[src/rtl/mem_access_ctrl.sv]
// Memory-stage load/store access controller.
// Turns MEM-stage load/store requests into single-word bus transactions, stalls the
// pipeline while one is in flight, formats load results and aborts on a bus timeout.
// Optional build macro: MISALIGN_TRAP_EN traps misaligned half/word accesses instead of
// issuing them at the naturally aligned address.
module mem_access_ctrl #(
  parameter int unsigned MAX_WAIT = 16
) (
  input  logic        clk,
  input  logic        rst,
  input  logic        mem_re,
  input  logic        mem_we,
  input  logic [2:0]  mem_funct3,
  input  logic [31:0] mem_addr,
  input  logic [31:0] mem_wdata,
  output logic        dm_req,
  output logic        dm_we,
  output logic [31:0] dm_addr,
  output logic [3:0]  dm_wstrb,
  output logic [31:0] dm_wdata,
  input  logic        dm_gnt,
  input  logic        dm_rvalid,
  input  logic [31:0] dm_rdata,
  output logic        stallreq_mem,
  output logic [31:0] load_data,
  output logic        load_valid,
  output logic        bus_err,
  output logic        misalign_exc
);

  typedef enum logic [1:0] {StIdle, StReq, StWait, StDone} state_e;

  // Counter value seen in the last REQ/WAIT cycle allowed before abort.
  localparam logic [7:0] LastCnt = 8'(MAX_WAIT - 1);

  state_e      state_q;
  logic [7:0]  cnt_q;
  logic        we_q;
  logic [2:0]  f3_q;
  logic [1:0]  off_q;
  logic [31:0] addr_q;
  logic [31:0] wdata_q;
  logic [3:0]  wstrb_q;
  logic [31:0] load_data_q;
  logic        load_valid_q;
  logic        bus_err_q;
  logic        misalign_q;

  logic        req_any;
  logic        misalign_c;
  logic [3:0]  wstrb_c;
  logic [31:0] wdata_c;

  // Extract and extend the addressed lane; funct3[1:0] of 10/11 always means word.
  function automatic logic [31:0] fmt_load(input logic [31:0] w, input logic [2:0] f3,
                                           input logic [1:0] off);
    logic [7:0]  b;
    logic [15:0] h;
    logic [31:0] r;
    case (off)
      2'd0:    b = w[7:0];
      2'd1:    b = w[15:8];
      2'd2:    b = w[23:16];
      default: b = w[31:24];
    endcase
    h = off[1] ? w[31:16] : w[15:0];
    case (f3[1:0])
      2'b00:   r = f3[2] ? {24'd0, b} : {{24{b[7]}}, b};
      2'b01:   r = f3[2] ? {16'd0, h} : {{16{h[15]}}, h};
      default: r = w;
    endcase
    return r;
  endfunction

  // Request decode, misalignment detection and store lane replication.
  // Without the trap, half/word lanes ignore the low address bits, which forces
  // natural alignment.
  always_comb begin
    req_any = mem_re | mem_we;
`ifdef MISALIGN_TRAP_EN
    misalign_c = req_any && (((mem_funct3[1:0] == 2'b01) && mem_addr[0]) ||
                             (mem_funct3[1] && (mem_addr[1:0] != 2'b00)));
`else
    misalign_c = 1'b0;
`endif
    case (mem_funct3[1:0])
      2'b00: begin
        wstrb_c = 4'b0001 << mem_addr[1:0];
        wdata_c = {4{mem_wdata[7:0]}};
      end
      2'b01: begin
        wstrb_c = mem_addr[1] ? 4'b1100 : 4'b0011;
        wdata_c = {2{mem_wdata[15:0]}};
      end
      default: begin
        wstrb_c = 4'b1111;
        wdata_c = mem_wdata;
      end
    endcase
    // Loads never enable write lanes; a simultaneous re/we is a store.
    if (!mem_we) wstrb_c = 4'b0000;
  end

  // Transaction FSM with registered bus fields, result and status pulses.
  always_ff @(posedge clk) begin
    if (rst) begin
      state_q      <= StIdle;
      cnt_q        <= 8'd0;
      we_q         <= 1'b0;
      f3_q         <= 3'd0;
      off_q        <= 2'd0;
      addr_q       <= 32'd0;
      wdata_q      <= 32'd0;
      wstrb_q      <= 4'd0;
      load_data_q  <= 32'd0;
      load_valid_q <= 1'b0;
      bus_err_q    <= 1'b0;
      misalign_q   <= 1'b0;
    end else begin
      load_valid_q <= 1'b0;
      bus_err_q    <= 1'b0;
      misalign_q   <= 1'b0;
      unique case (state_q)
        StIdle: begin
          if (req_any) begin
            if (misalign_c) begin
              state_q     <= StDone;
              misalign_q  <= 1'b1;
              load_data_q <= 32'd0;
            end else begin
              state_q <= StReq;
              cnt_q   <= 8'd0;
              we_q    <= mem_we;
              f3_q    <= mem_funct3;
              off_q   <= mem_addr[1:0];
              addr_q  <= {mem_addr[31:2], 2'b00};
              wdata_q <= wdata_c;
              wstrb_q <= wstrb_c;
            end
          end
        end
        StReq: begin
          if (dm_gnt && we_q) begin
            state_q <= StDone;
          end else if (dm_gnt && dm_rvalid) begin
            state_q      <= StDone;
            load_data_q  <= fmt_load(dm_rdata, f3_q, off_q);
            load_valid_q <= 1'b1;
          end else if (cnt_q == LastCnt) begin
            state_q     <= StDone;
            bus_err_q   <= 1'b1;
            load_data_q <= 32'd0;
          end else begin
            cnt_q <= cnt_q + 8'd1;
            if (dm_gnt) state_q <= StWait;
          end
        end
        StWait: begin
          if (dm_rvalid) begin
            state_q      <= StDone;
            load_data_q  <= fmt_load(dm_rdata, f3_q, off_q);
            load_valid_q <= 1'b1;
          end else if (cnt_q == LastCnt) begin
            state_q     <= StDone;
            bus_err_q   <= 1'b1;
            load_data_q <= 32'd0;
          end else begin
            cnt_q <= cnt_q + 8'd1;
          end
        end
        StDone: state_q <= StIdle;
        default: state_q <= StIdle;
      endcase
    end
  end

  // Stall from the requesting IDLE cycle until DONE; never while a trap is taken.
  always_comb begin
    stallreq_mem = !rst && (((state_q == StIdle) && req_any && !misalign_c) ||
                            (state_q == StReq) || (state_q == StWait));
  end

  assign dm_req       = (state_q == StReq);
  assign dm_we        = we_q;
  assign dm_addr      = addr_q;
  assign dm_wstrb     = wstrb_q;
  assign dm_wdata     = wdata_q;
  assign load_data    = load_data_q;
  assign load_valid   = load_valid_q;
  assign bus_err      = bus_err_q;
  assign misalign_exc = misalign_q;

endmodule

[config.mk]
export PLATFORM = asap7
export DESIGN_NAME = mem_access_ctrl
export DESIGN_NICKNAME = d
export VERILOG_FILES = /design/src/rtl/mem_access_ctrl.sv
export SDC_FILE = /design/constraint.sdc
export NUM_CORES = 1
export LEC_CHECK = 0
export ABC_AREA = 1
export BUFFER_PORTS_ARGS = -buffer_cell BUFx2_ASAP7_75t_R
export CORE_MARGIN = 1
export CORE_UTILIZATION = 58
export CORNER = BC
export CTS_CLUSTER_SIZE = 40
export DETAILED_ROUTE_END_ITERATION = 7
export PLACE_DENSITY = 0.95
export SKIP_CTS_REPAIR_TIMING = 1
export SYNTH_ARGS = -nofsm -noshare
export SYNTH_HDL_FRONTEND = slang
export SYNTH_SLANG_ARGS = --single-unit
[constraint.sdc]
# times in ps, capacitances in fF
create_clock -name clk -period 410 [get_ports clk]
set_input_delay 61.5 -clock clk [delete_from_list [all_inputs] [get_ports clk]]
set_output_delay 61.5 -clock clk [all_outputs]
set_load 0.5 [all_outputs]
# After elaboration in Yosys (flattened, before gate mapping)
# Index checks and enable logic that the tools add are counted.
word_totals:
  regBits: 116
  input_bits: 105
classes:
  bitwise: 1
  muxes: 37
  reduce_logical: 17
  n_eq_ne: 14
  n_addsub: 1
  shifts: 1
op_table:
  columns: ["cell", "count"]
  rows:
  - ["32-bit two-way mux", 6]
  - ["32-bit one-hot mux with 2 select lines", 3]
  - ["8-bit one-hot mux with 3 select lines", 2]
  - ["8-bit two-way mux", 5]
  - ["16-bit two-way mux", 1]
  - ["2-bit two-way mux", 7]
  - ["8-bit by 1-bit adder with 8-bit output, second input constant", 1]
  - ["2-bit by 1-bit equality test with 1-bit output, second input constant", 4]
  - ["8-bit by 4-bit equality test with 1-bit output, second input constant", 1]
  - ["2-bit logical NOT", 4]
  - ["4-bit two-way mux", 2]
  - ["2-bit inequality test, second input constant", 4]
  - ["2-bit one-hot mux with 4 select lines", 1]
  - ["4-bit one-hot mux with 2 select lines", 1]
  - ["1-bit two-way mux", 7]
  - ["2-bit equality test, second input constant", 3]
  - ["5-bit by 1-bit inequality test with 1-bit output, second input constant", 1]
  - ["5-bit AND reduction", 1]
  - ["1-bit logical AND", 4]
  - ["1-bit one-hot mux with 2 select lines", 2]
  - ["2-bit AND reduction", 2]
  - ["1-bit by 2-bit left shift with 4-bit output, first input constant", 1]
  - ["3-bit inequality test, second input constant", 1]
  - ["3-bit AND reduction", 1]
  - ["5 further kinds", 6]

# Depth between registers and ports, before layout
# Gate-level depths: netlist (run 1).
depth:
  ltp_word: 7
  mapped_depth: 11
  mapped_depth_nobuf: 8

# Worst setup path after synthesis (run 1)
# No wires, ideal clock.
synth_timing:
  kind: "input-to-output"
  startpoint: "in mem_we"
  endpoint: "out stallreq_mem"
  t_arrival_ps: 163.5
  cell_stages: 5
  required_time_ps: 348.5
  n_path_buf: 2
  path_slack_ps: 185.0
  cell_sequence: "NOR2x1 -> NOR2x1 -> BUFx2 -> BUFx2 -> OA21x2"
synth_via:
  elab_chain_cells: 5
synth_lines:
  columns: ["item", "line", "source"]
  rows:
  - ["from (decl)", "12", "input logic mem_we,"]
  - ["1-bit OR", "79", "req_any = mem_re | mem_we;"]
  - ["1-bit logical AND", "179", "stallreq_mem = !rst && (((state_q == StIdle) && req_any && !misalign_c) ||"]
  - ["1-bit logical OR", "179", null]
  - ["1-bit logical OR", "180", "(state_q == StReq) || (state_q == StWait));"]
  - ["1-bit logical AND", "179", null]
  - ["to (decl)", "24", "output logic stallreq_mem,"]
# Every way passes these cells.

# Worst setup path after layout (run 1)
layout_timing:
  startpoint: "reg off_q[1]"
  endpoint: "reg load_data_q[20] (netlist: load_data[20])"
layout_via:
  elab_chain_cells: 7
  elab_cells_between_ends: 12
layout_lines:
  columns: ["item", "line", "source"]
  rows:
  - ["from (decl)", "40", "logic [1:0] off_q;"]
  - ["from (signal assigned)", "135", "off_q <= mem_addr[1:0];"]
  - ["2-bit equality test, or another cell as far along", "60", "case (off)"]
  - ["8-bit one-hot mux with 3 select lines", "60", null]
  - ["32-bit two-way mux", "68", "2'b00: r = f3[2] ? {24'd0, b} : {{24{b[7]}}, b};"]
  - ["32-bit one-hot mux with 2 select lines *", "67", "case (f3[1:0])"]
  - ["32-bit two-way mux", "145", "end else if (dm_gnt && dm_rvalid) begin"]
  - ["32-bit two-way mux", "143", "if (dm_gnt && we_q) begin"]
  - ["32-bit one-hot mux with 2 select lines *", "123", "unique case (state_q)"]
  - ["to (signal assigned)", "147", "load_data_q <= fmt_load(dm_rdata, f3_q, off_q);"]
  - ["to (signal assigned)", "161", "load_data_q <= fmt_load(dm_rdata, f3_q, off_q);"]
  - ["to (decl)", "44", "logic [31:0] load_data_q;"]
# Mark *: on every way between the ends. The rest lies on a longest branch, timed or not. The select of a mux whose other input is x is not followed.
# A chain may end at the register's enable or synchronous reset.

==> results of run 1 <==
==> through the flow <==
step                hold WS [ps]  power, mW  instance area (um^2)    util  instances
floorplan                  33.34      1.403                 93.01       -        775
global placement           34.79      1.555                 107.3  0.6868       1032
detailed placement         35.40      1.564                 107.3  0.6868       1032
CTS                        13.22      2.119                 113.1  0.7238       1063
global route               10.36      2.180                 113.1  0.7238       1063
finish                     14.36      2.116                 113.1  0.7238       1063
==> cell type report <==
class / count / area, um^2
multi-input cells: 474 / 48.90
fillers: 724 / 43.16
flip-flops and latches: 116 / 33.83
repair buffers: 215 / 15.91
inverters: 132 / 5.876
clock buffers: 28 / 5.511
well taps: 92 / 2.683
clock inverters: 3 / 0.2770
tie cells: 3 / 0.1312
==> final timing paths <==
check / to / slack, ps
max: load_data[20] / 109
min reg2reg: cnt_q[2] / 36
max reg2reg: load_data[20] / 109
min: dm_addr[20] / 14
==> where the power goes <==
part           leakage (nW)  total [mW]  switching (mW)  internal (mW)
clock                  5.41       0.561           0.185          0.375
combinational          45.9       0.882           0.487          0.395
sequential             18.8       0.674          0.0608          0.613
total                  70.1        2.12           0.733           1.38
==> routing by layer <==
metal  vias up  GRT usage
M7           -          0
M6           0          0
M5           0    0.04209
M4         101    0.06737
M3         493     0.2146
M2        3620     0.2515
M1        2831          -
==> critical path, stage by stage (launching register included) <==
cell,delay (ps)
DFFHQNx1,81
INVx2,61
NAND2x1,20
AOI21x1,14
OAI21x1,13
AOI21x1,60
OAI21x1,16
AOI21x1,12
==> cell usage in the layout (no fill, tap or decap) <==
master      n
BUFx24      2
AND2x2     42
BUFx10     16
DFFHQNx1  116
NAND2x2    23
AOI21x1    67
AO21x1     59
NAND3x1     2
NOR2x2      1
AND3x1      8
BUFx12      3
INVx5       2
NOR3x1      4
TIELOx1     3
NAND3x2     1
NOR2x1     45
AO22x1      5
OR4x1       1
OAI21x1    40
XOR2x2      2
OA211x2    13
INVx1     128
INVx3       2
OA21x2     92
NAND2x1    65
AOI22x1     1
INVx2       2
OR2x2       1
BUFx4       1
BUFx2     210
BUFx6f      2
BUFx4f      3
BUFx3       6
OAI22x1     2
INVx4       1
==> state kept, by name, indices dropped and copies added, names as in the netlist <==
signal      flops
bus_err         1
cnt_q           8
dm_addr        30
dm_wdata       32
dm_we           1
dm_wstrb        4
f3_q            3
load_data      32
load_valid      1
off_q           2
state_q         2
==> cell families after synthesis <==
| kind of cell | synth area share |
|---|---|
| AO/OA/AOI/OAI | 0.3190 |
| AND/OR/NAND/NOR | 0.2032 |
| buffers and inverters | 0.1098 |
| flip-flops | 0.3640 |
| XOR/XNOR | 0.003452 |
| other | 0.0004707 |
==> summary.txt, run 1 <==
outcome: finished, final reports clean
clock buffer depth: 2
clk sinks: 116
fin. max-slew vios: 0
count leader, synth: INVx1
Clock Latency Late Sink: 62 ps
core area: 156.3 um^2
Die W: 14.66 um
maximum VDD drop: 5.568 mV
# diodes: 0
share of post-route cells with drive strength above 1: 0.4377
Worst Path Class, Setup: reg -> reg
synthesis-stage register bit count: 116
Via density: 6.627
post-layout min period: 300.7 ps
largest net degree at the start of global routing: 56
DR pass1 iterations: 4
prevailing post-synth register cell: DFFHQNx1
Top Layer Used: M5
total global-route track usage: 0.1167
final setup TNS: 0 ps
WL M4: 317 um
DRC Markers: 0
worst path required time: 456 ps
Ys Warns: 1
ys async rst share: 0
Syn Std Cell Area: 92.92 um^2
sequential area share after synthesis: 0.3640
worst r2r src: off_q[1]
CP Capture Type: flip-flop
slew margin rel.: 0.3975
Max Clk Rate: 3.325 GHz
static leakage: 70.13 nW
commonest cells in the netlist: INVx1 (128), DFFHQNx1 (116), OA21x2 (92)
global-route wire length before repair: 3234 um
total gr overflow: 0
Final Wtd Congestion: 0.5844
largest cells by area after synthesis: DFFHQNx1 (36%), OA21x2 (10%), AOI21x1 (8.4%)
vias in the first global route: 6805
final worst slack: 109.3 ps
type of origin of the critical path: flip-flop
leading area contributor after synthesis: DFFHQNx1
post-route ant nets: 0
CTS tree: done
dpl hpwl: 1510 um
CP max FO: 18
PwrDens: 18710 mW/mm^2
Top-Level Pins: 211
RSZ-0062 raised after global routing: no
H-tree depth: 4
CTS Buf Count: 17
Die Ht: 14.66 um
wire length on M2: 690 um
clock root cell: BUFx4
vias: 7045
Hold Crit Start: mem_addr[20]
Gate Count Post-Synth: 773
CP arrival: 347 ps
Hold Path Class: in -> reg
Worst Tran Pin Value: 192.8 ps
M3 routed WL: 909 um
Starting Density: 0.5946
die area: 214.8 um^2
clk slew on worst S/H paths: 11 ps
skew final: 4.998 ps
wire per inst: 1.886 um
period utilisation layout: 0.7334
worst slack, placed: 118.9 ps
share of the synthesized area in the top cell type: 0.3640
fin nets: 1064
post-synth cell types: 31
final setup fails: 0
max-cap viol count: 0
Area Overhead vs Synth: 21.73%
PortBufs: 207
WHS Path Cells: 2
Final Hold Viols: 0
final wirelength: 2005 um
starting DRC count in detailed routing: 103
Reg2Reg Depth: 7
Avg Inst Size Synth: 0.1202 um^2
CP Launch Point: off_q[1]
Site Rows: 46
(Power assumes the default switching activity.)
==> run 2, diff against run 1 <==
--- a/config.mk
+++ b/config.mk
@@ -5,14 +5,14 @@
 export SDC_FILE = /design/constraint.sdc
 export NUM_CORES = 1
 export LEC_CHECK = 0
-export ABC_AREA = 1
+export ABC_AREA = 0
 export BUFFER_PORTS_ARGS = -buffer_cell BUFx2_ASAP7_75t_R
 export CORE_MARGIN = 1
-export CORE_UTILIZATION = 58
+export CORE_UTILIZATION = 47
 export CORNER = BC
 export CTS_CLUSTER_SIZE = 40
 export DETAILED_ROUTE_END_ITERATION = 7
-export PLACE_DENSITY = 0.95
+export PLACE_DENSITY = 0.85
 export SKIP_CTS_REPAIR_TIMING = 1
 export SYNTH_ARGS = -nofsm -noshare
 export SYNTH_HDL_FRONTEND = slang
==> constraint.sdc (replaced) <==
# times in ps, capacitances in fF
create_clock -name clk -period 268 [get_ports clk]
set_input_delay 40.2 -clock clk [delete_from_list [all_inputs] [get_ports clk]]
set_output_delay 40.2 -clock clk [all_outputs]
set_load 0.5 [all_outputs]
==> run 2 against run 1 <==
  * Cell count fell by 9.0%
  * Worst setup slack got worse by 98 ps
  * Non-clock buffer count rose by 22
  * First-iteration DRC count rose by 150%
  * Worst hold slack got worse by 11 ps
  * Final area fell by 8.0%
  * Sequential power rose by 32%
  * Largest cell class unchanged
  * Highest routed layer unchanged
==> summary.txt, run 2 <==
outcome: finished, final reports clean
Area Overhead vs Synth: 26.95%
PortBufs: 207
share of post-route cells with drive strength above 1: 0.5121
global-route wire length before repair: 3071 um
CP Capture Type: output pin
Site Rows: 48
sequential area share after synthesis: 0.4127
Max Clk Rate: 3.901 GHz
Starting Density: 0.4800
clock share of power: 0.341
Inst Count DP: 919
Worst Path Class, Setup: reg -> out
Gate Count Post-Synth: 653
most common cell after layout, fill and taps aside: BUFx2
die area: 231.2 um^2
Int Pwr: 1.821 mW
type of origin of the critical path: flip-flop
clk sinks: 116
Clock Latency Late Sink: 60 ps
CTS tree: done
worst reg2reg setup slack: 47 ps
Seq pwr share: 0.355
post-layout min period: 256.4 ps
filler instances: 838
count leader, synth: INVx1
total global-route track usage: 0.1030
# diodes: 0
Hold Path Class: in -> reg
Top-Level Pins: 211
final setup TNS: 0 ps
vias in the first global route: 6361
Die Ht: 15.21 um
prevailing post-synth register cell: DFFHQNx1
Via density: 7.198
max-cap viol count: 0
static leakage: 64.17 nW
CTS Buf Count: 17
DR pass1 iterations: 7
Syn Std Cell Area: 81.97 um^2
fin. max-slew vios: 0
share of the synthesized area in the top cell type: 0.4127
Sw Pwr: 686.8 uW
Final Hold Viols: 0
ys async rst share: 0
final wirelength: 2021 um
fin cells: 967
largest net degree at the start of global routing: 56
wire per inst: 2.090 um
dpl hpwl: 1480 um
RSZ-0062 raised after global routing: no
wire length on M2: 694 um
WHS Path Cells: 2
worst slack, placed: 51.39 ps
Sw Share: 0.2739
core area: 170.8 um^2
final worst slack: 11.63 ps
maximum VDD drop: 7.764 mV
starting DRC count in detailed routing: 254
synthesis-stage register bit count: 116
largest cells by area after synthesis: DFFHQNx1 (41%), OA211x2 (11%), AO221x1 (7.1%)
Comb power frac: 0.304
Die W: 15.21 um
WL M4: 269 um
final core occ: 0.6094
total gr overflow: 0
Reg2Reg Depth: 6
Worst Tran Pin Value: 104.0 ps
skew final: 3.170 ps
commonest cells in the netlist: INVx1 (127), DFFHQNx1 (116), OA211x2 (79)
leading area contributor after synthesis: DFFHQNx1
Ys Warns: 1
Avg Inst Size Synth: 0.1255 um^2
clock buffer depth: 2
PwrDens: 24100 mW/mm^2
Final Wtd Congestion: 0.5743
clk slew on worst S/H paths: 11 ps
final setup fails: 0
fin nets: 964
worst path required time: 228 ps
period utilisation layout: 0.9566
slew margin rel.: 0.6750
CP arrival: 216 ps
most frequent cells in the layout: BUFx2 (225), INVx1 (126), DFFHQNx1 (116)
DRC Markers: 0
H-tree depth: 4
CP max FO: 19
clock root cell: BUFx4
vias: 6960
post-route ant nets: 0
post-synth cell types: 33
M3 routed WL: 903 um
run 2: cell types whose count changed after synthesis, moves of 18 or more:
cell	previous run	this run
OAI21x1	40	5
AO21x1	59	40
OR2x2	1	33
AOI21x1	67	1
NAND2x2	22	0
NAND2x1	66	27
AO32x1	0	18
OA21x2	92	27
NOR2x1	45	3
OA211x2	13	79
AO221x1	0	40
run 2: stage by stage:
stage	power (mW)	hold slack [ps]	area, um^2
after global placement	1.657	40.47	97.04
after CTS	2.508	-3.817	102.8
final	2.508	3.372	104.1
after detailed placement	1.662	40.01	97.04
after floorplan	1.476	39.04	82.06
after global routing	2.577	2.543	104.1
run 2: path summary, 6_finish.rpt:
| check | startpoint | to |
|---|---|---|
| worst max-delay path | state_q[0] | stallreq_mem |
| worst min-delay path | rst | dm_wstrb[0] |
| worst max register to register | cnt_q[0] | load_data[2] |
| worst min register to register | dm_wdata[19] | dm_wdata[19] |
run 2: power by group through the flow:
stage | Combinational, mW | Sequential (mW) | Clock (mW)
after floorplan | 0.586 | 0.890 | 0
after global placement | 0.749 | 0.907 | 0
after detailed placement | 0.753 | 0.908 | 0
after CTS | 0.757 | 0.889 | 0.861
after global routing | 0.799 | 0.894 | 0.884
final | 0.763 | 0.889 | 0.856
run 2: cells by family after synthesis:
group,synth area share
other,0.0005336
flip-flops,0.4127
AND/OR/NAND/NOR,0.1446
buffers and inverters,0.1202
XOR/XNOR,0.001957
AO/OA/AOI/OAI,0.3200
run 2: routing by layer:
metal / vias up / global-route usage / part of all wire
M7: - / 0 / 0
M6: 0 / 0 / 0
M5: 0 / 0.04933 / 0.075
M4: 146 / 0.04620 / 0.13
M3: 595 / 0.1907 / 0.45
M2: 3548 / 0.2221 / 0.34
M1: 2671 / - / -
run 2: critical path, cell delays in order (launching register included):
cell and delay, ps:
DFFHQNx1 55, AND2x2 24, OA21x2 35, OA21x2 25, BUFx2 13
run 2: layout make-up:
type / count / area (um^2) / area share
multi-input cells: 354 / 38.24 / 0.3675
flip-flops and latches: 116 / 33.83 / 0.3251
repair buffers: 237 / 17.53 / 0.1684
inverters: 130 / 5.759 / 0.05535
clock buffers: 27 / 5.482 / 0.05268
well taps: 96 / 2.799 / 0.02690
clock inverters: 4 / 0.2916 / 0.002802
tie cells: 3 / 0.1312 / 0.001261
==> run 3, diff against run 2 <==
--- a/config.mk
+++ b/config.mk
@@ -7,6 +7,7 @@
 export LEC_CHECK = 0
 export ABC_AREA = 0
 export BUFFER_PORTS_ARGS = -buffer_cell BUFx2_ASAP7_75t_R
+export CORE_ASPECT_RATIO = 1.5
 export CORE_MARGIN = 1
 export CORE_UTILIZATION = 47
 export CORNER = BC
==> run 3 against run 2 <==
  * Non-clock buffer count shrank 1
  * Fmax grew 1.6%
  * Cell count rose by 2.2%
  * First-iteration DRC count shrank 16%
  * Combinational power grew 1%
  * Sequential power about the same
  * Largest power group is now the clock network
  * Power rose by 4.3%
  * Critical path depth stayed put
  * Worst setup slack better by 3.9 ps
  * Worst hold slack better by 4.9 ps
  * Largest cell class unchanged
  * Critical path type unchanged
  * Register-to-register slack hardly changed
  * Routed wire length is 4.8% higher
  * Highest routed layer unchanged
==> summary.txt, run 3 (same netlist as run 2, synthesis figures left out) <==
final wirelength: 2117 um
dpl hpwl: 1575 um
static leakage: 65.12 nW
fin cells: 988
Via density: 6.985
type of origin of the critical path: flip-flop
most frequent cells in the layout: BUFx2 (226), INVx1 (126), DFFHQNx1 (116)
period utilisation layout: 0.9419
# diodes: 0
largest net degree at the start of global routing: 73
Final Hold Viols: 0
vias: 6901
Reg2Reg Depth: 6
Hold Path Class: in -> reg
clk sinks: 116
slew margin rel.: 0.6732
RSZ-0062 raised after global routing: no
Max Clk Rate: 3.961 GHz
Die W: 12.78 um
DRC Markers: 0
starting DRC count in detailed routing: 214
worst path required time: 228 ps
PwrDens: 24790 mW/mm^2
M3 routed WL: 1057 um
Starting Density: 0.4788
fin area: 105.5 um^2
Clock Latency Late Sink: 61 ps
wire length on M2: 654 um
CTS tree: done
skew final: 3.501 ps
post-route ant nets: 0
post-layout min period: 252.4 ps
Die Ht: 18.17 um
fin nets: 964
final setup fails: 0
worst slack, placed: 33.87 ps
Area Overhead vs Synth: 28.73%
maximum VDD drop: 10.90 mV
Worst Path Class, Setup: reg -> out
vias in the first global route: 6385
Inst Count DP: 940
wire per inst: 2.143 um
fin. max-slew vios: 0
final worst slack: 15.57 ps
outcome: finished, final reports clean
Final Wtd Congestion: 0.5739
CP Capture Type: output pin
most common cell after layout, fill and taps aside: BUFx2
CP max FO: 15
WL M4: 269 um
PortBufs: 207
global-route wire length before repair: 3127 um
max-cap viol count: 0
WHS Path Cells: 3
CTS Buf Count: 17
Placed Area: 97.72 um^2
clock buffer depth: 2
Top-Level Pins: 211
clock root cell: BUFx4
Worst Tran Pin Value: 104.6 ps
share of post-route cells with drive strength above 1: 0.5115
total gr overflow: 0
clk slew on worst S/H paths: 11 ps
DR pass1 iterations: 7
final hold slack: 8.245 ps
CP arrival: 212 ps
Site Rows: 59
core area: 171.2 um^2
H-tree depth: 4
die area: 232.3 um^2
total global-route track usage: 0.1057
[run 3: per-layer routing]
layer  vias to the layer above  global-route usage  part of all wire
M7                           -                   0                 0
M6                           0                   0                 0
M5                           0             0.04346             0.065
M4                         139             0.04939              0.13
M3                         562              0.2266              0.50
M2                        3528              0.1961              0.31
M1                        2672                   -                 -
[run 3: path summary, 6_finish.rpt]
path / from / endpoint / slack, ps
worst max-delay path: state_q[0] / stallreq_mem / 16
worst min-delay path: rst / dm_wstrb[0] / 8
worst max register to register: cnt_q[0] / load_data[0] / 47
worst min register to register: dm_wdata[21] / dm_wdata[21] / 41
[run 3: final cells by class]
class | instances | area (um^2)
clock buffers | 28 | 6.313
well taps | 118 | 3.441
inverters | 130 | 5.759
repair buffers | 236 | 17.55
clock inverters | 2 | 0.1458
flip-flops and latches | 116 | 33.83
fillers | 899 | 65.67
multi-input cells | 355 | 38.35
tie cells | 3 | 0.1312
[run 3: worst max-delay path, cell delays in order, from the launching register on]
cell      delay (ps)
DFFHQNx1          55
AND2x2            27
OA21x2            34
OA21x2            22
BUFx2             12
[run 3: report_power, final]
part           internal (mW)  total, mW  leakage, nW  switching, mW
clock network          0.671      0.954         6.22          0.283
registers              0.835      0.888         18.8         0.0532
logic                  0.415      0.773         40.1          0.357
total                   1.92       2.62         65.1          0.693
[run 3: through the flow]
stage | TNS [ps] | utilization | total power [mW]
6_report | 0 | 0.6164 | 2.616
3_3_place_gp | 0 | 0.5708 | 1.663
3_5_place_dp | 0 | 0.5708 | 1.669
5_1_grt | 0 | 0.6164 | 2.680
4_1_cts | -2.381 | 0.6086 | 2.615
2_1_floorplan | 0 | - | 1.476
